`config.mk`:
```
export PLATFORM = asap7
export DESIGN_NAME = rr_mux_sched
export DESIGN_NICKNAME = d
export VERILOG_FILES = /design/src/rtl/rr_mux_sched_pkg.sv /design/src/rtl/rr_mux_sched_pick.sv /design/src/rtl/rr_mux_sched.sv
export SDC_FILE = /design/constraint.sdc
export NUM_CORES = 1
export LEC_CHECK = 0
export ABC_AREA = 1
export BUFFER_PORTS_ARGS = -buffer_cell BUFx4_ASAP7_75t_R
export CORE_MARGIN = 2
export CORE_UTILIZATION = 52
export CORNER = TC
export DETAILED_ROUTE_END_ITERATION = 16
export GPL_ROUTABILITY_DRIVEN = 0
export PLACE_DENSITY_LB_ADDON = 0.08
export SLEW_MARGIN = 20
export SYNTH_ARGS = -nofsm -noshare
export SYNTH_HDL_FRONTEND = slang
export SYNTH_SLANG_ARGS = --single-unit
```
`constraint.sdc`:
```
# times in ps, capacitances in fF
create_clock -name clk -period 270 [get_ports clk]
set_input_delay 13.5 -clock clk [delete_from_list [all_inputs] [get_ports clk]]
set_output_delay 13.5 -clock clk [all_outputs]
set_load 2 [all_outputs]
```
`src/rtl/rr_mux_sched_pkg.sv`:
```
// rr_mux_sched_pkg: shared types and sizes for the round-robin mux scheduler
package rr_mux_sched_pkg;
    typedef enum logic {IDLE, GRANT} state_t;
    localparam int N_REQ = 4;
    localparam int SEL_W = $clog2(N_REQ);
endpackage

```
`src/rtl/rr_mux_sched_pick.sv`:
```
// rr_pick: combinational round-robin pick, first request after last in rotating order
module rr_pick
    import rr_mux_sched_pkg::*;
(
    input  logic [N_REQ-1:0] req,
    input  logic [SEL_W-1:0] last,
    output logic [SEL_W-1:0] pick,
    output logic             any
);
    logic [SEL_W-1:0] start;
    logic [SEL_W-1:0] idx;
    logic [N_REQ-1:0] rot;

    always_comb begin
        start = last + 1'b1;
        rot   = (req >> start) | (req << (N_REQ - int'(start)));
        idx   = '0;
        for (int i = N_REQ - 1; i >= 0; i--)
            if (rot[i]) idx = SEL_W'(i);
        pick  = idx + start;
        any   = |req;
    end
endmodule

```
`src/rtl/rr_mux_sched.sv`:
```
// rr_mux_sched: round-robin burst scheduler over a registered 4:1 data mux
// Optional burst extension via lock[] when RR_MUX_SCHED_LOCK_EN is defined.
module rr_mux_sched
    import rr_mux_sched_pkg::*;
#(
    parameter int DW    = 1,
    parameter int BURST = 4
) (
    input  logic                clk,
    input  logic                rstn,
    input  logic [N_REQ-1:0]    req,
    input  logic [N_REQ*DW-1:0] data,
    input  logic                ready,
`ifdef RR_MUX_SCHED_LOCK_EN
    input  logic [N_REQ-1:0]    lock,
`endif
    output logic [SEL_W-1:0]    sel,
    output logic [N_REQ-1:0]    gnt,
    output logic [DW-1:0]       q,
    output logic                q_valid
);
    localparam int BW = $clog2(BURST + 1);

    state_t           state_q, state_d;
    logic [SEL_W-1:0] sel_q, sel_d, last_q, last_d, pick;
    logic [N_REQ-1:0] gnt_q, gnt_d;
    logic [DW-1:0]    q_q, q_d;
    logic             q_valid_q, q_valid_d, any, lock_hit;
    logic [BW-1:0]    beat_q, beat_d;

    rr_pick u_pick (
        .req  (req),
        .last (last_q),
        .pick (pick),
        .any  (any)
    );

`ifdef RR_MUX_SCHED_LOCK_EN
    assign lock_hit = lock[sel_q];
`else
    assign lock_hit = 1'b0;
`endif

    always_comb begin
        state_d   = state_q;
        sel_d     = sel_q;
        gnt_d     = gnt_q;
        q_d       = q_q;
        q_valid_d = 1'b0;
        beat_d    = beat_q;
        last_d    = last_q;
        if (state_q == IDLE) begin
            if (any) begin
                state_d = GRANT;
                sel_d   = pick;
                gnt_d   = N_REQ'(1) << pick;
                beat_d  = '0;
                last_d  = pick;
            end
        end else if (!req[sel_q]) begin
            state_d = IDLE;
            gnt_d   = '0;
        end else if (ready) begin
            q_d       = data[sel_q*DW +: DW];
            q_valid_d = 1'b1;
            beat_d    = beat_q + 1'b1;
            // A locked owner restarts its burst instead of giving up the grant
            if (beat_d == BW'(BURST)) begin
                if (lock_hit) begin
                    beat_d = '0;
                end else begin
                    state_d = IDLE;
                    gnt_d   = '0;
                end
            end
        end
    end

    always_ff @(posedge clk or negedge rstn) begin
        if (!rstn) begin
            state_q   <= IDLE;
            sel_q     <= '0;
            gnt_q     <= '0;
            q_q       <= '0;
            q_valid_q <= 1'b0;
            beat_q    <= '0;
            last_q    <= SEL_W'(N_REQ - 1);
        end else begin
            state_q   <= state_d;
            sel_q     <= sel_d;
            gnt_q     <= gnt_d;
            q_q       <= q_d;
            q_valid_q <= q_valid_d;
            beat_q    <= beat_d;
            last_q    <= last_d;
        end
    end

    assign sel     = sel_q;
    assign gnt     = gnt_q;
    assign q       = q_q;
    assign q_valid = q_valid_q;
endmodule
```
`asap7_excerpts/config.mk`:
```
# Some lines of asap7/config.mk
# A value set with ?= is a default, which the design's own settings replace.
export DONT_USE_CELLS          = *x1p*_ASAP7* *xp*_ASAP7*
export DONT_USE_CELLS          += SDF* ICG*
export PLACE_DENSITY ?= 0.60
export MIN_ROUTING_LAYER       ?= M2
export MIN_CLK_ROUTING_LAYER   ?= M4
export MAX_ROUTING_LAYER       ?= M7
```
`asap7_excerpts/tech.lef`:
```
# Some lines of asap7/lef/asap7_tech_1x_201209.lef
LAYER M2
  TYPE ROUTING ;
  DIRECTION HORIZONTAL ;
  WIDTH 0.018 ;
  PITCH 0.045 0.036 ;
END M2
LAYER M3
  TYPE ROUTING ;
  DIRECTION VERTICAL ;
  PITCH 0.036 ;
  WIDTH 0.018 ;
END M3
LAYER M4
  TYPE ROUTING ;
  DIRECTION HORIZONTAL ;
  PITCH 0.048 ;
  WIDTH 0.024 ;
END M4
LAYER M5
  TYPE ROUTING ;
  DIRECTION VERTICAL ;
  PITCH 0.048 ;
  WIDTH 0.024 ;
END M5
LAYER M6
  TYPE ROUTING ;
  DIRECTION HORIZONTAL ;
  PITCH 0.064 ;
  WIDTH 0.032 ;
END M6
LAYER M7
  TYPE ROUTING ;
  DIRECTION VERTICAL ;
  PITCH 0.064 ;
  WIDTH 0.032 ;
  TYPE ROUTING ;
  DIRECTION VERTICAL ;
END M7
# Some lines of asap7/lef/asap7sc7p5t_28_R_1x_220121a.lef
SITE asap7sc7p5t
  CLASS CORE ;
  SIZE 0.054 BY 0.270 ;
END asap7sc7p5t
```
`asap7_excerpts/setRC.tcl`:
```
# Some lines of asap7/setRC.tcl
# Resistance in kohm and capacitance in fF, per um of wire. Final timing uses extracted values instead.
set_layer_rc -layer M2 -resistance 4.62311E-02 -capacitance 1.84542E-01
set_layer_rc -layer M3 -resistance 3.63251E-02 -capacitance 1.53955E-01
set_layer_rc -layer M4 -resistance 2.03083E-02 -capacitance 1.89434E-01
set_layer_rc -layer M5 -resistance 1.93005E-02 -capacitance 1.71593E-01
set_layer_rc -layer M6 -resistance 1.18619E-02 -capacitance 1.76146E-01
set_layer_rc -layer M7 -resistance 1.25311E-02 -capacitance 1.47030E-01
set_wire_rc -signal -resistance 3.23151E-02 -capacitance 1.73323E-01
set_wire_rc -clock -resistance 5.13971E-02 -capacitance 1.44549E-01
```
`asap7_excerpts/cells.lib`:
```
/* Excerpt of the cell library that the flow read, with its values unchanged. It holds, for a
   selection of cell families, the type with the most instances after synthesis of run 1. It also
   covers part of the worst setup path after synthesis of run 1. Some of that path's arcs have their
   delay table, in full. Units and nominal conditions, the same in each file, are given once. Other
   cells, attributes and tables are omitted. */
/* asap7/lib/NLDM/asap7sc7p5t_INVBUF_RVT_TT_nldm_220122.lib.gz */
library (asap7sc7p5t_INVBUF_RVT_TT_nldm_211120) {
  delay_model : table_lookup;
  capacitive_load_unit (1,ff);
  leakage_power_unit : "1pW";
  time_unit : "1ps";
  voltage_unit : "1V";
  nom_temperature : 25;
  nom_voltage : 0.7;
  operating_conditions (PVT_0P7V_25C) {
    process : 1;
    temperature : 25;
    voltage : 0.7;
  }
  lu_table_template (delay_template_7x7_x1) {
    variable_1 : input_net_transition;
    variable_2 : total_output_net_capacitance;
  }
  cell (INVx1_ASAP7_75t_R) {
    area : 0.04374;
    leakage_power () {
      value : 51.1588;
    }
    pin (Y) {
      direction : output;
      function : "!A";
      max_capacitance : 46.08;
    }
    pin (A) {
      direction : input;
      capacitance : 0.619928;
    }
  }
  cell (INVx3_ASAP7_75t_R) {
    area : 0.0729;
    pin (Y) {
      direction : output;
      function : "!A";
      max_capacitance : 92.16;
      timing () {
        related_pin : "A";
        timing_sense : negative_unate;
        timing_type : combinational;
        cell_fall (delay_template_7x7_x1) {
          index_1 ("5, 10, 20, 40, 80, 160, 320");
          index_2 ("1.44, 2.88, 5.76, 11.52, 23.04, 46.08, 92.16");
          values ( \
            "5.02483, 6.60537, 9.76791, 16.0529, 28.5313, 53.49, 103.442", \
            "6.43062, 8.34563, 11.4836, 17.7814, 30.2874, 55.1746, 105.261", \
            "8.38607, 10.9878, 14.9703, 21.4408, 33.7908, 58.6813, 108.671", \
            "10.9016, 14.5221, 19.9901, 28.1584, 40.9919, 65.9456, 115.663", \
            "14.0775, 19.1248, 26.7309, 38.0251, 54.6368, 79.9239, 129.536", \
            "18.0532, 24.9279, 35.4328, 51.2369, 74.2073, 107.778, 158.647", \
            "22.4354, 31.8208, 46.311, 68.1924, 99.9926, 145.174, 213.178" \
          );
        }
      }
    }
    pin (A) {
      direction : input;
      capacitance : 1.76686;
    }
  }
}
/* asap7/lib/NLDM/asap7sc7p5t_OA_RVT_TT_nldm_211120.lib.gz */
library (asap7sc7p5t_OA_RVT_TT_nldm_211120) {
  cell (OAI21x1_ASAP7_75t_R) {
    area : 0.11664;
    leakage_power () {
      value : 140.085;
    }
    pin (Y) {
      direction : output;
      function : "(!A1 * !A2) + (!B)";
      max_capacitance : 46.08;
    }
    pin (A1) {
      direction : input;
      capacitance : 1.1124;
    }
    pin (A2) {
      direction : input;
      capacitance : 0.952497;
    }
    pin (B) {
      direction : input;
      capacitance : 1.25069;
    }
  }
}
/* asap7/lib/NLDM/asap7sc7p5t_SEQ_RVT_TT_nldm_220123.lib */
library (asap7sc7p5t_SEQ_RVT_TT_nldm_220123) {
  lu_table_template (delay_template_7x7) {
    variable_1 : input_net_transition;
    variable_2 : total_output_net_capacitance;
  }
  cell (DFFASRHQNx1_ASAP7_75t_R) {
    area : 0.37908;
    leakage_power () {
      value : 288.555;
    }
    pin (QN) {
      direction : output;
      function : "IQN";
      max_capacitance : 46.08;
      timing () {
        related_pin : "CLK";
        timing_sense : non_unate;
        timing_type : rising_edge;
        cell_fall (delay_template_7x7) {
          index_1 ("5, 10, 20, 40, 80, 160, 320");
          index_2 ("0.72, 1.44, 2.88, 5.76, 11.52, 23.04, 46.08");
          values ( \
            "52.3163, 58.133, 67.2161, 80.6453, 102.26, 141.037, 216.121", \
            "54.0278, 59.8579, 68.9454, 82.3745, 103.994, 142.767, 217.848", \
            "57.3852, 63.2169, 72.3062, 85.7377, 107.359, 146.133, 221.215", \
            "63.0432, 68.8819, 77.9739, 91.4094, 113.046, 151.79, 226.828", \
            "71.2421, 77.1001, 86.1947, 99.6339, 121.274, 160.028, 235.072", \
            "82.509, 88.3227, 97.4044, 110.844, 132.466, 171.227, 246.26", \
            "97.6352, 103.419, 112.47, 125.896, 147.549, 186.348, 261.403" \
          );
        }
      }
    }
    pin (CLK) {
      direction : input;
      capacitance : 0.462899;
    }
    pin (D) {
      direction : input;
      capacitance : 0.561679;
    }
    pin (RESETN) {
      direction : input;
      capacitance : 0.73979;
    }
    pin (SETN) {
      direction : input;
      capacitance : 1.07945;
    }
    ff (IQN,IQNN) {
      clear : "!SETN";
      clocked_on : "CLK";
      next_state : "!D";
      preset : "!RESETN";
    }
  }
}
/* asap7/lib/NLDM/asap7sc7p5t_SIMPLE_RVT_TT_nldm_211120.lib.gz */
library (asap7sc7p5t_SIMPLE_RVT_TT_nldm_211120) {
  lu_table_template (delay_template_7x7_x1) {
    variable_1 : input_net_transition;
    variable_2 : total_output_net_capacitance;
  }
  cell (NAND2x1_ASAP7_75t_R) {
    area : 0.08748;
    leakage_power () {
      value : 91.2355;
    }
    pin (Y) {
      direction : output;
      function : "(!A) + (!B)";
      max_capacitance : 46.08;
      timing () {
        related_pin : "A";
        timing_sense : negative_unate;
        timing_type : combinational;
        cell_rise (delay_template_7x7_x1) {
          index_1 ("5, 10, 20, 40, 80, 160, 320");
          index_2 ("0.72, 1.44, 2.88, 5.76, 11.52, 23.04, 46.08");
          values ( \
            "10.3771, 13.3413, 19.1228, 30.5845, 53.379, 98.8811, 189.833", \
            "12.0925, 15.154, 20.9162, 32.3863, 55.2153, 100.62, 191.583", \
            "15.7507, 18.7545, 24.5881, 36.0576, 58.8838, 104.254, 195.214", \
            "21.3315, 25.3203, 32.1452, 43.7216, 66.2966, 111.945, 202.613", \
            "29.1912, 34.8475, 43.9521, 58.3469, 81.6269, 126.7, 217.199", \
            "40.4332, 48.1528, 60.5689, 80.4883, 110.823, 157.212, 247.532", \
            "57.4361, 67.6185, 84.5849, 111.54, 153.242, 214.379, 309.309" \
          );
        }
      }
    }
    pin (A) {
      direction : input;
      capacitance : 0.990183;
    }
    pin (B) {
      direction : input;
      capacitance : 0.990331;
    }
  }
  cell (NOR2x1_ASAP7_75t_R) {
    area : 0.08748;
    leakage_power () {
      value : 82.0628;
    }
    pin (Y) {
      direction : output;
      function : "(!A * !B)";
      max_capacitance : 46.08;
    }
    pin (A) {
      direction : input;
      capacitance : 1.00136;
    }
    pin (B) {
      direction : input;
      capacitance : 1.01718;
    }
  }
}
```
---- Word level (Yosys, flattened, before mapping) ----
Index checks and enable logic that the tools add are counted.
operators by class
  $add $sub $neg .......................... 4
  $lt $le $gt $ge ......................... 1
  equal/unequal tests ..................... 5
  shift-type cells ........................ 4
  muxes and demuxes ....................... 23
  bitwise operators ....................... 2
  reduce and logical (&&, ||, !) cells .... 6
operator list
  kind                 number
  $shl 4x32->4         1
  $mux 4               5
  $mux 3               4
  $mux 1               9
  $reduce_and 3->1     3
  $mux 2               4
  $or 4x4->4           1
  $reduce_or 4->1      1
  $shiftx 4x3->1       1
  $shl 1x2->4 const A  1
  $shr 4x2->4          1
  $sub 3x2->4 const A  1
  $add 3x1->3 const B  1
  $eq 3x3->1 const B   1
  $lt 2x3->1 const B   1
  $ne 3x2->1 const B   1
  $ne 3x3->1 const B   1
  $add 2x1->2 const B  1
  $add 2x2->2          1
  $bmux 1 s2           1
  $ne 2x1->1 const B   1
  $ne 2x2->1 const B   1
  $reduce_and 2->1     1
  $reduce_bool 2->1    1
  $not 1->1            1
storage, ports and cells
  register bits after elaboration ......... 14
  bits of input ports ..................... 11
  output and inout port bits .............. 8
  logic and storage cells ................. 52

---- Logic depth before layout (Yosys ltp) ----
Gate-level depths: netlist of run 1.
  depth in word-level cells ............... 12
  gate-level depth with buffers ........... 12
  mapped depth without buffers ............ 12

---- By module ----
A second synthesis of run 1 with hierarchy kept.
second synthesis, totals
  cells, all modules ...................... 160
  area, all modules ....................... 20.004 sq um
by module, submodules not included
  module        instances  cells an instance  area each (sq um)  sequential area each (sq um)
  rr_mux_sched  1          102                13.545             5.307
  rr_pick       1          58                 6.459              0.000

---- Least setup slack after synthesis of run 1 ----
No wires, ideal clock.
  path kind ............................... reg-to-reg
  start ................................... register last_q[0]
  end ..................................... register gnt_q[2], in the netlist gnt[2]
  library setup time ...................... 28.5 ps
  arrival time ............................ 276.2 ps
  required time ........................... 241.5 ps
  setup slack ............................. -34.7 ps
  stages on the path, launching flop included .. 10
  buffers on the path ..................... 0
  clock period less this slack ............ 304.7 ps
  path through ............................ DFFASRHQNx1 > XOR2x2 > OAI21x1 > NAND2x1 > OAI21x1 > NAND3x2 > INVx3 > NOR2x2 > OAI21x1 > OAI21x1
on the way
  word-level cells in the longest chain between the ends .. 12
  elaborated cells between the ends (all ways) .. 13
  those cells by class .................... add/sub (3); shift (3); mux (6); bitwise (1)
RTL lines
  element                 line                     source
  from (decl)             rr_mux_sched.sv:25       logic [SEL_W-1:0] sel_q, sel_d, last_q, last_d, pick;
  from (signal assigned)  rr_mux_sched.sv:87       last_q <= SEL_W'(N_REQ - 1);
  from (signal assigned)  rr_mux_sched.sv:95       last_q <= last_d;
  $add 2x1->2 (*)         rr_mux_sched_pick.sv:15  start = last + 1'b1;
  $sub 3x2->4             rr_mux_sched_pick.sv:16  rot = (req >> start) | (req << (N_REQ - int'(start)));
  $shl 4x32->4            rr_mux_sched_pick.sv:16
  $or 4x4->4              rr_mux_sched_pick.sv:16
  $mux 2 (4 in series)    rr_mux_sched_pick.sv:19  if (rot[i]) idx = SEL_W'(i);
  $add 2x2->2 (*)         rr_mux_sched_pick.sv:20  pick = idx + start;
  $shl 1x2->4 (*)         rr_mux_sched.sv:56       gnt_d = N_REQ'(1) << pick;
  $mux 4 (*)              rr_mux_sched.sv:53       if (any) begin
  $mux 4 (*)              rr_mux_sched.sv:52       if (state_q == IDLE) begin
  to (signal assigned)    rr_mux_sched.sv:91       gnt_q <= gnt_d;
  to (decl)               rr_mux_sched.sv:26       logic [N_REQ-1:0] gnt_q, gnt_d;
Mark *: on every way between the ends. The rest lies on a longest branch, timed or not. The select of a mux whose other input is x is not followed.
A chain may end at the register's enable or synchronous reset.

---- Final worst setup path of run 1 ----
  start ................................... register last_q[0]
  end ..................................... register gnt_q[1], in the netlist gnt[1]
Same word-level chain as after synthesis.

---- The excerpt's cells in the synthesized netlist of run 1 ----
instances and area
  cell              number  area (sq um)
  NAND2x1           24      2.100
  INVx1             23      1.006
  OAI21x1           18      2.100
  DFFASRHQNx1       14      5.307
  NOR2x1            13      1.137
  INVx3             1       0.073
  other types (21)  51      5.861
  total             144     17.583

---- Slew, load and delay along the worst setup path after synthesis of run 1 ----
No wires, ideal clock.
start of the path
  path kind ............................... reg-to-reg
  launch clock arrival .................... 0.0 ps
arc by arc
  cell         arc        edges         input slew (ps)  output load (fF)  cell delay (ps)
  DFFASRHQNx1  CLK -> QN  rise -> fall  0.0              3.94              70.4
  XOR2x2       B -> Y     fall -> rise  44.9             9.98              63.7
  OAI21x1      B -> Y     rise -> fall  49.1             0.95              18.3
  NAND2x1      A -> Y     fall -> rise  20.1             1.97              20.9
  OAI21x1      A2 -> Y    rise -> fall  25.7             3.19              19.9
  NAND3x2      A -> Y     fall -> rise  28.0             6.12              28.1
  INVx3        A -> Y     rise -> fall  40.9             2.93              14.7
  NOR2x2       A -> Y     fall -> rise  16.0             3.00              15.7
  OAI21x1      A2 -> Y    rise -> fall  20.7             0.95              12.0
  OAI21x1      A2 -> Y    fall -> rise  15.7             0.56              12.5
end of the path
  arrival time ............................ 276.2 ps
  required time ........................... 241.5 ps
  setup slack ............................. -34.7 ps

==> flow_summary.json, run 1 <==
{
  "cp_cell_sequence": "BUFx6f > XOR2x2 > OAI21x1 > NAND2x1 > OAI21x1 > NAND3x2 > NAND2x1 > OR2x2 > OAI21x1",
  "postLayoutCoreUtil_pct": 77.4,
  "drive_gt1_share_pct": 38.5,
  "final_common_cell": "NAND2x1",
  "synth-xor-area-share_pct": 1.82,
  "io_pins": 19,
  "reg2reg_slack_ps": -37,
  "reg2regPathDepth": 9,
  "multiInputGateArea_sq_um": 10.9,
  "final_nets": 217,
  "drt_first_pass_iters": 2,
  "setup_ws_ps": -37.1,
  "overflow": 0,
  "slew_headroom_pct": 78.6,
  "worstSkewPairLatency_ps": 42,
  "drc_errors": 0,
  "wl_per_cell_um": 1.29,
  "ys_warn_count": 1,
  "vias": 1359,
  "numPortBuffers": 18,
  "cp-start-kind": "flop",
  "cp.arrival_ps": 333,
  "rsz0062_at_grt": "true",
  "synth-seq-cells": 14,
  "status": "finished with violations",
  "synth_comb_area_leader": "simple AND/OR/NAND/NOR gates",
  "crit_fanout": 10,
  "slew_viol_final": 0,
  "numCtsBuffers": 3,
  "die-area_sq_um": 96.3,
  "critPathBufInv": 1,
  "place_hpwl_um": 279,
  "finalHoldViolations": 0,
  "crit_top_cell": "OAI21x1",
  "antenna-diode-count": 0,
  "area_growth_pct": 36.1,
  "ff_latch_area_sq_um": 5.31,
  "synth_area_leaders": "DFFASRHQNx1 30%, NAND2x1 12%, OAI21x1 12%",
  "post_dp_cell_area_sq_um": 23.1,
  "timing.final.crit_share_pct": 114,
  "ys_seq_area_share_pct": 30.2,
  "place_inst": 236,
  "cts_tree": "done",
  "r2r_start": "last_q[0]",
  "drv_cap": 0,
  "synth_top_area_share_pct": 30.2,
  "setup_tns_ps": -266,
  "drt-total-wl_um": 316,
  "final_area_sq_um": 23.9,
  "finalClockSkew_ps": 2.86,
  "final_cell_mix": "24 x NAND2x1, 22 x INVx1, 22 x BUFx3, 18 x OAI21x1, 18 x BUFx4",
  "cts-root-buf": "BUFx2",
  "path_class": "flop to flop",
  "worst_r2r_endpoint": "gnt[1]",
  "drt-initial-drc-count": 1,
  "finalSetupViolCount": 8,
  "vias_per_cell": 5.55,
  "violations": "negative setup slack",
  "post_synth.cell_area_avg_sq_um": 0.122,
  "die_y_um": 9.82,
  "clockBufferDepth": 2,
  "coreArea_sq_um": 30.9,
  "clkSlewWorstSetupHoldPaths_ps": 26,
  "ant_nets": 0,
  "fin_crit_ps": 307,
  "clock-sinks": 14,
  "stdcell_count": 245,
  "netlist_area_sq_um": 17.6,
  "synth_cell_type_count": 27,
  "worst_pin_slew_ps": 68.5,
  "track_usage_pct": 4.20,
  "synth-compound-area-share_pct": 25.1,
  "grt_max_degree": 15,
  "fillerInstances": 164,
  "grt_first_pass_wirelength_um": 553,
  "start_util_pct": 56.9,
  "fp.dieW_um": 9.82,
  "synth-simple-area-share_pct": 35.0,
  "num_rows": 20,
  "hold_class": "primary input to asynchronous set/reset pin",
  "synth_top_area_cell": "DFFASRHQNx1",
  "fmax_ghz": 3.26,
  "h-tree-depth": 1,
  "cpPeakStageDelay_ps": 64,
  "syn_inst": 144,
  "cp-end-kind": "flop",
  "synth_fa_ha_area_share_pct": 0,
  "first_global_vias": 1321,
  "path_delay_family": "simple AND/OR/NAND/NOR gates",
  "crit_required_ps": 296,
  "crit_slowest_cell": "DFFASRHQNx1"
}
[worst max-delay path by stage]
stage               from        end  slack [ps]  cells past startpoint
2_1_floorplan  last_q[1]     gnt[2]         -33                      9
3_3_place_gp   last_q[0]     sel[1]         -38                     10
3_5_place_dp   last_q[0]  last_q[1]         -44                     10
4_1_cts        last_q[0]     gnt[1]         -38                      9
5_1_grt        last_q[0]     gnt[1]         -47                      9
6_report       last_q[0]     gnt[1]         -37                      9
[routing by layer]
metal  routed length, um  up-vias  global-route usage, %  part of all wire [%]
M3                   154       54                   8.46                    49
M1                     -      559                      -                     -
M5                     5        0                  0.633                   1.6
M4                    36        5                   2.82                    11
M7                     0        -                      0                     0
M6                     0        0                      0                     0
M2                   119      741                   8.46                    38
[what timing repair did]
action	in CTS	in global routing
endpoints found under the setup margin	8	8
hold endpoints to repair	14	0
gates resized for setup	1	0
setup buffers	3	0
hold buffers	2	0
pin swaps	5	4
[per-stage QoR]
step	worst slack (ps)	hold WS, ps
floorplan	-33.1	-13.2
global placement	-37.8	20.0
detailed placement	-43.8	20.7
CTS	-38.5	9.44
global route	-46.6	9.23
finish	-37.1	7.48
[cells by family after synthesis]
group,count (synthesis)
flip-flops,14
XOR/XNOR,2
other,1
AO/OA/AOI/OAI,40
AND/OR/NAND/NOR,60
buffers and inverters,27
[cell usage after synthesis]
| library cell | number |
|---|---|
| AND3x1 | 1 |
| NOR2x1 | 13 |
| OAI22x1 | 1 |
| AND4x1 | 1 |
| AO21x1 | 7 |
| NAND3x2 | 1 |
| OR2x2 | 3 |
| OA21x2 | 4 |
| XOR2x2 | 1 |
| AOI21x1 | 7 |
| NAND3x1 | 2 |
| DFFASRHQNx1 | 14 |
| INVx3 | 1 |
| NAND2x1 | 24 |
| AND2x4 | 2 |
| AO21x2 | 2 |
| XNOR2x2 | 1 |
| AO22x1 | 1 |
| AND2x2 | 6 |
| INVx2 | 2 |
| BUFx6f | 1 |
| INVx1 | 23 |
| NOR2x2 | 4 |
| NOR3x1 | 1 |
| NAND2x2 | 2 |
| OAI21x1 | 18 |
| TIEHIx1 | 1 |
[sequential cells by signal (all words and copies together), names as in the netlist]
register and count:
beat_q 3, sel 2, gnt 4, last_q 2
q_valid 1, state_q 1, q 1
[worst min-delay path, cell delays in order]
cell	delay [ps]
BUFx2	13
BUFx4	21
BUFx2	38
[final cells by class]
| class | instances | area share (%) |
|---|---|---|
| Multi-Input combinational cell | 102 | 45.5 |
| Sequential cell | 14 | 22.2 |
| Timing Repair Buffer | 45 | 18.2 |
| Inverter | 26 | 5.06 |
| Tap cell | 40 | 4.88 |
| Tie cell | 14 | 2.56 |
| Clock buffer | 4 | 1.65 |
Power of run 1 is left out: the tool's default activity adds up to more than one toggle a clock period on the data nets, which glitch-free logic cannot reach.
==> run 2, diff against run 1 <==
--- a/config.mk
+++ b/config.mk
@@ -8,7 +8,7 @@
 export ABC_AREA = 1
 export BUFFER_PORTS_ARGS = -buffer_cell BUFx4_ASAP7_75t_R
 export CORE_MARGIN = 2
-export CORE_UTILIZATION = 52
+export CORE_UTILIZATION = 57
 export CORNER = TC
 export DETAILED_ROUTE_END_ITERATION = 16
 export GPL_ROUTABILITY_DRIVEN = 0
==> constraint.sdc (replaced) <==
# times in ps, capacitances in fF
create_clock -name clk -period 290 [get_ports clk]
set_input_delay 14.5 -clock clk [delete_from_list [all_inputs] [get_ports clk]]
set_output_delay 14.5 -clock clk [all_outputs]
set_load 2 [all_outputs]
==> run 2 against run 1 <==
  * The run still ends with negative setup slack unresolved
  * Sequential cell count unchanged
  * Via count decreased by 4.2%
  * First-iteration DRC count increased to 7.0 times the previous value
  * Fmax decreased by 0.67%
  * Core utilization increased by 6.0 points
  * Setup slack improved by 18 ps
  * Largest cell class unchanged
==> flow_summary.json, run 2 (synthesized netlist as in run 1, its figures left out) <==
{
  "hold_class": "primary input to asynchronous set/reset pin",
  "cpPeakStageDelay_ps": 64,
  "crit_slowest_cell": "DFFASRHQNx1",
  "timing.final.crit_share_pct": 107,
  "die-area_sq_um": 91.3,
  "finalHoldViolations": 0,
  "postLayoutCoreUtil_pct": 83.4,
  "grt_max_degree": 15,
  "h-tree-depth": 1,
  "cts_tree": "done",
  "drc_errors": 0,
  "fillerInstances": 143,
  "area_growth_pct": 32.7,
  "clkSlewWorstSetupHoldPaths_ps": 26,
  "cp_cell_sequence": "BUFx6f > XOR2x2 > NAND2x1 > NAND2x1 > OAI21x1 > NAND3x2 > NAND2x1 > OR2x2 > OAI21x1",
  "num_rows": 19,
  "drv_cap": 0,
  "cp-start-kind": "flop",
  "crit_top_cell": "NAND2x1",
  "setup_ws_ps": -19.1,
  "clock-sinks": 14,
  "place_inst": 228,
  "numCtsBuffers": 3,
  "vias": 1302,
  "multiInputGateArea_sq_um": 10.9,
  "finalClockSkew_ps": 3.35,
  "fmax_ghz": 3.23,
  "overflow": 0,
  "clockBufferDepth": 2,
  "largest_reg_flops": 4,
  "start_util_pct": 62.8,
  "stdcell_count": 237,
  "violations": "negative setup slack",
  "numPortBuffers": 18,
  "worst_pin_slew_ps": 65.4,
  "drive_gt1_share_pct": 36.2,
  "vias_per_cell": 5.49,
  "antenna-diode-count": 0,
  "crit_required_ps": 316,
  "place_hpwl_um": 283,
  "slew_headroom_pct": 79.5,
  "status": "finished with violations",
  "fin_crit_ps": 309,
  "io_pins": 19,
  "pre_cts_ws_ps": -22.8,
  "rsz0062_at_grt": "true",
  "fp.dieW_um": 9.55,
  "first_global_vias": 1344,
  "die_y_um": 9.55,
  "path_class": "flop to flop",
  "cts-root-buf": "BUFx2",
  "drt-initial-drc-count": 7,
  "final_cell_mix": "24 x NAND2x1, 23 x INVx1, 18 x OAI21x1, 18 x BUFx4, 16 x BUFx3",
  "setup_tns_ps": -121,
  "cp.arrival_ps": 335,
  "drt_first_pass_iters": 3,
  "final_nets": 211,
  "crit_fanout": 10,
  "wl_per_cell_um": 1.35,
  "cp-end-kind": "flop",
  "slew_viol_final": 0,
  "grt_first_pass_wirelength_um": 564,
  "finalSetupViolCount": 8,
  "track_usage_pct": 4.64,
  "final_common_cell": "NAND2x1",
  "ant_nets": 0,
  "ff_latch_area_sq_um": 5.31,
  "worstSkewPairLatency_ps": 42,
  "coreArea_sq_um": 28.0,
  "drt-total-wl_um": 319
}
run 2: stage by stage:
step                hold WS, ps  area [sq um]
floorplan                 -12.2          18.2
global placement           21.0          22.5
detailed placement         21.3          22.5
CTS                        9.83          23.3
global route               8.15          23.3
finish                     7.71          23.3
run 2: worst max-delay path: cells and delay by family, from the launching register on:
family          cells  cell delay [ps]
compound gates      2               37
buf+inv             1               28
simple gates        5              110
flops               1               64
xor+xnor            1               51
run 2: final timing paths:
kind | from | to | slack, ps | cells after the start
min in group clk | ready | q_valid | 14 | 3
setup / recovery | last_q[0] | gnt[1] | -19 | 9
hold reg to reg | beat_q[2] | beat_q[2] | 54 | 1
setup reg to reg | last_q[0] | gnt[1] | -19 | 9
max in group asynchronous | rstn | last_q[1] | 238 | 3
hold / removal | rstn | gnt[2] | 8 | 3
run 2: area by class of cell:
class / instances / area share, %
inverters: 26 / 5.13
clock buffers: 4 / 1.69
flip-flops and latches: 14 / 22.8
well taps: 38 / 4.75
repair buffers: 39 / 16.4
tie cells: 14 / 2.63
multi-input cells: 102 / 46.7
run 2: metal layers:
metal	up-vias	routed length [um]	track usage, %
M7	-	0	0
M6	0	0	0
M5	0	5	0.550
M4	6	36	2.81
M3	46	165	10.2
M2	703	112	8.83
M1	547	-	-
run 2: repair_timing:
item,in CTS,in global routing
setup buffers,3,0
endpoints found under the setup margin,8,8
hold endpoints to repair,14,0
hold buffers,2,0
gates resized for setup,0,1
pin swaps,2,7
Power of run 2 is left out for the same reason.
==> run 3, diff against run 2 <==
--- a/config.mk
+++ b/config.mk
@@ -8,7 +8,7 @@
 export ABC_AREA = 1
 export BUFFER_PORTS_ARGS = -buffer_cell BUFx4_ASAP7_75t_R
 export CORE_MARGIN = 2
-export CORE_UTILIZATION = 57
+export CORE_UTILIZATION = 58
 export CORNER = TC
 export DETAILED_ROUTE_END_ITERATION = 16
 export GPL_ROUTABILITY_DRIVEN = 0
@@ -16,4 +16,6 @@
 export SLEW_MARGIN = 20
 export SYNTH_ARGS = -nofsm -noshare
 export SYNTH_HDL_FRONTEND = slang
+export SYNTH_HIERARCHICAL = 1
+export SYNTH_MINIMUM_KEEP_SIZE = 0
 export SYNTH_SLANG_ARGS = --single-unit
==> run 3 against run 2 <==
  * The flow still finishes with violations (negative setup slack)
  * Final area is 6.2% higher
  * Register-to-register slack worse by 24 ps
  * Critical path depth is 5 higher
  * Via count is 5.2% higher
  * Fmax is 7.3% lower
  * Synthesized area is 14% higher
  * Clock-buffer cell count stayed put
  * Sequential share of layout area is 1.3 points lower
==> flow_summary.json, run 3 <==
{
  "synth-simple-area-share_pct": 38.5,
  "path_class": "flop to flop",
  "finalClockSkew_ps": 3.16,
  "synth_cell_type_count": 30,
  "crit_required_ps": 316,
  "clock-sinks": 14,
  "hold_class": "primary input to flop",
  "numCtsBuffers": 3,
  "place_inst": 239,
  "grt_max_degree": 15,
  "min_to": "beat_q[1]",
  "track_usage_pct": 4.54,
  "start_util_pct": 61.1,
  "drt-initial-drc-count": 7,
  "synth_area_leaders": "DFFASRHQNx1 27%, OAI21x1 9.3%, NAND2x1 7.9%",
  "rsz0062_at_grt": "true",
  "ys.flop_type": "DFFASRHQNx1",
  "synth-compound-area-share_pct": 21.0,
  "largest_reg_flops": 4,
  "pre_cts_ws_ps": -47.8,
  "drv_cap": 0,
  "timing.final.crit_share_pct": 115,
  "finalSetupViolCount": 8,
  "final_common_cell": "INVx1",
  "worstSkewPairLatency_ps": 43,
  "io_pins": 19,
  "place_hpwl_um": 293,
  "die-area_sq_um": 97.5,
  "drt_first_pass_iters": 2,
  "stdcell_count": 247,
  "synth_most_common_cell": "INVx1",
  "final_nets": 217,
  "async_flop_share_pct": 100,
  "whs_path_depth": 4,
  "netlist_area_sq_um": 20.0,
  "synth_comb_area_leader": "simple AND/OR/NAND/NOR gates",
  "crit_fanout": 7,
  "antenna-diode-count": 0,
  "slew_headroom_pct": 74.1,
  "fmax_ghz": 3.00,
  "cp-end-kind": "flop",
  "r2r_start": "last_q[0]",
  "ys_warn_count": 33,
  "die_y_um": 9.87,
  "numPortBuffers": 18,
  "final_cell_mix": "20 x INVx1, 18 x NAND2x1, 18 x BUFx4, 16 x OAI21x1, 15 x NOR2x1",
  "vias_per_cell": 5.55,
  "synth_fa_ha_area_share_pct": 0,
  "synthTopCellsByCount": "23 x INVx1, 18 x NAND2x1, 17 x NOR2x1",
  "finalHoldViolations": 0,
  "syn_inst": 160,
  "slew_viol_final": 0,
  "worstHoldStart": "ready",
  "clkSlewWorstSetupHoldPaths_ps": 26,
  "status": "finished with violations",
  "area_growth_pct": 23.8,
  "hold-worst-slack_ps": 4.81,
  "drive_gt1_share_pct": 37.1,
  "fin_crit_ps": 334,
  "overflow": 0,
  "ant_nets": 0,
  "drt-total-wl_um": 340,
  "vias": 1370,
  "cp.arrival_ps": 359,
  "irDropWorstVdd_v": 0.0186,
  "clockBufferDepth": 2,
  "powerDensity_nw_per_um2": 27100,
  "wl_per_cell_um": 1.38,
  "ys_seq_area_share_pct": 26.5,
  "synth_top_area_cell": "DFFASRHQNx1",
  "reg2reg_slack_ps": -44,
  "p_total_uw": 672,
  "synth-xor-area-share_pct": 2.48,
  "num_rows": 21,
  "cts_tree": "done",
  "worst_r2r_endpoint": "gnt[1]",
  "synth-seq-cells": 14,
  "post_synth.cell_area_avg_sq_um": 0.125,
  "first_global_vias": 1382,
  "reg2regPathDepth": 14,
  "coreArea_sq_um": 32.8,
  "worst_pin_slew_ps": 83.0,
  "cp-start-kind": "flop",
  "synth_top_area_share_pct": 26.5,
  "drc_errors": 0,
  "fp.dieW_um": 9.87,
  "grt_first_pass_wirelength_um": 604,
  "violations": "negative setup slack",
  "h-tree-depth": 1,
  "cts-root-buf": "BUFx2",
  "leakage_uw": 0.0181,
  "setup_ws_ps": -43.5
}
-- run 3: cell types whose count changed after synthesis, moves of 2 or more --
cell     delta
OAI21x1     -2
NAND2x1     -6
BUFx12f     +2
AO21x2      -2
NAND2x2     +7
AND3x1      +6
OR2x2       -2
OA21x2      -2
AOI21x1     +3
NOR2x1      +4
-- run 3: worst max path at each step --
stage / startpoint / end / slack, ps
final: last_q[0] / gnt[1] / -44
after global routing: last_q[0] / gnt[0] / -60
after CTS: last_q[0] / gnt[1] / -43
after detailed placement: last_q[0] / gnt[1] / -48
after global placement: last_q[0] / gnt[1] / -41
after floorplan: last_q[0] / gnt[1] / -32
-- run 3: cells by family (layout without fill, tap and decap cells) --
logic type	after synthesis	in the layout
other	1	14
buffers and inverters	32	64
AND/OR/NAND/NOR	73	73
AO/OA/AOI/OAI	37	37
XOR/XNOR	3	3
flip-flops	14	14
-- run 3: layout make-up --
cell class	instances	area, sq um
Clock buffer	4	0.394
Fill cell	180	7.99
Inverter	27	1.43
Multi-Input combinational cell	113	12.5
Sequential cell	14	5.31
Tap cell	42	1.22
Tie cell	14	0.612
Timing Repair Buffer	33	3.30
-- run 3: timing repair --
action | CTS | global route
setup endpoints to repair | 8 | 8
hold buffers | 2 | 0
pin swaps | 2 | 3
endpoints found under the hold margin | 14 | 0
resized for setup | 3 | 0
setup buffers | 2 | 0
-- run 3: critical path, stage by stage (launching register included) --
cell and delay (ps):
DFFASRHQNx1 68, INVx3 24, BUFx3 23, AND2x4 20
NOR2x2 13, NOR2x1 13, NOR2x1 16, AOI21x1 19
OAI21x1 18, NAND3x1 21, NAND2x2 15, INVx2 10
AND3x1 25, NAND2x1 14, NAND2x2 13
-- run 3: stage by stage --
step	cell area, sq um	setup TNS, ps	utilization, %
global placement	23.9	-245	73.0
floorplan	20.7	-179	-
finish	24.8	-258	75.6
detailed placement	23.9	-281	73.0
global route	24.8	-372	75.6
CTS	24.8	-253	75.6
-- run 3: where the power goes --
part	switching [uW]	leakage [uW]	internal (uW)
Combinational	307	0.0154	226
Clock	18.7	0.000443	22.1
Sequential	17.8	0.00224	80.0
Total	344	0.0181	328
-- run 3: per-layer routing --
layer  wire, um  GRT usage (%)  part of all wire [%]
M2          129           9.42                    38
M3          180           9.83                    53
M4           21           2.01                   6.2
M5            8          0.625                   2.4
M6            0              0                     0
M7            0              0                     0
Power figures use the tool's default switching activity.
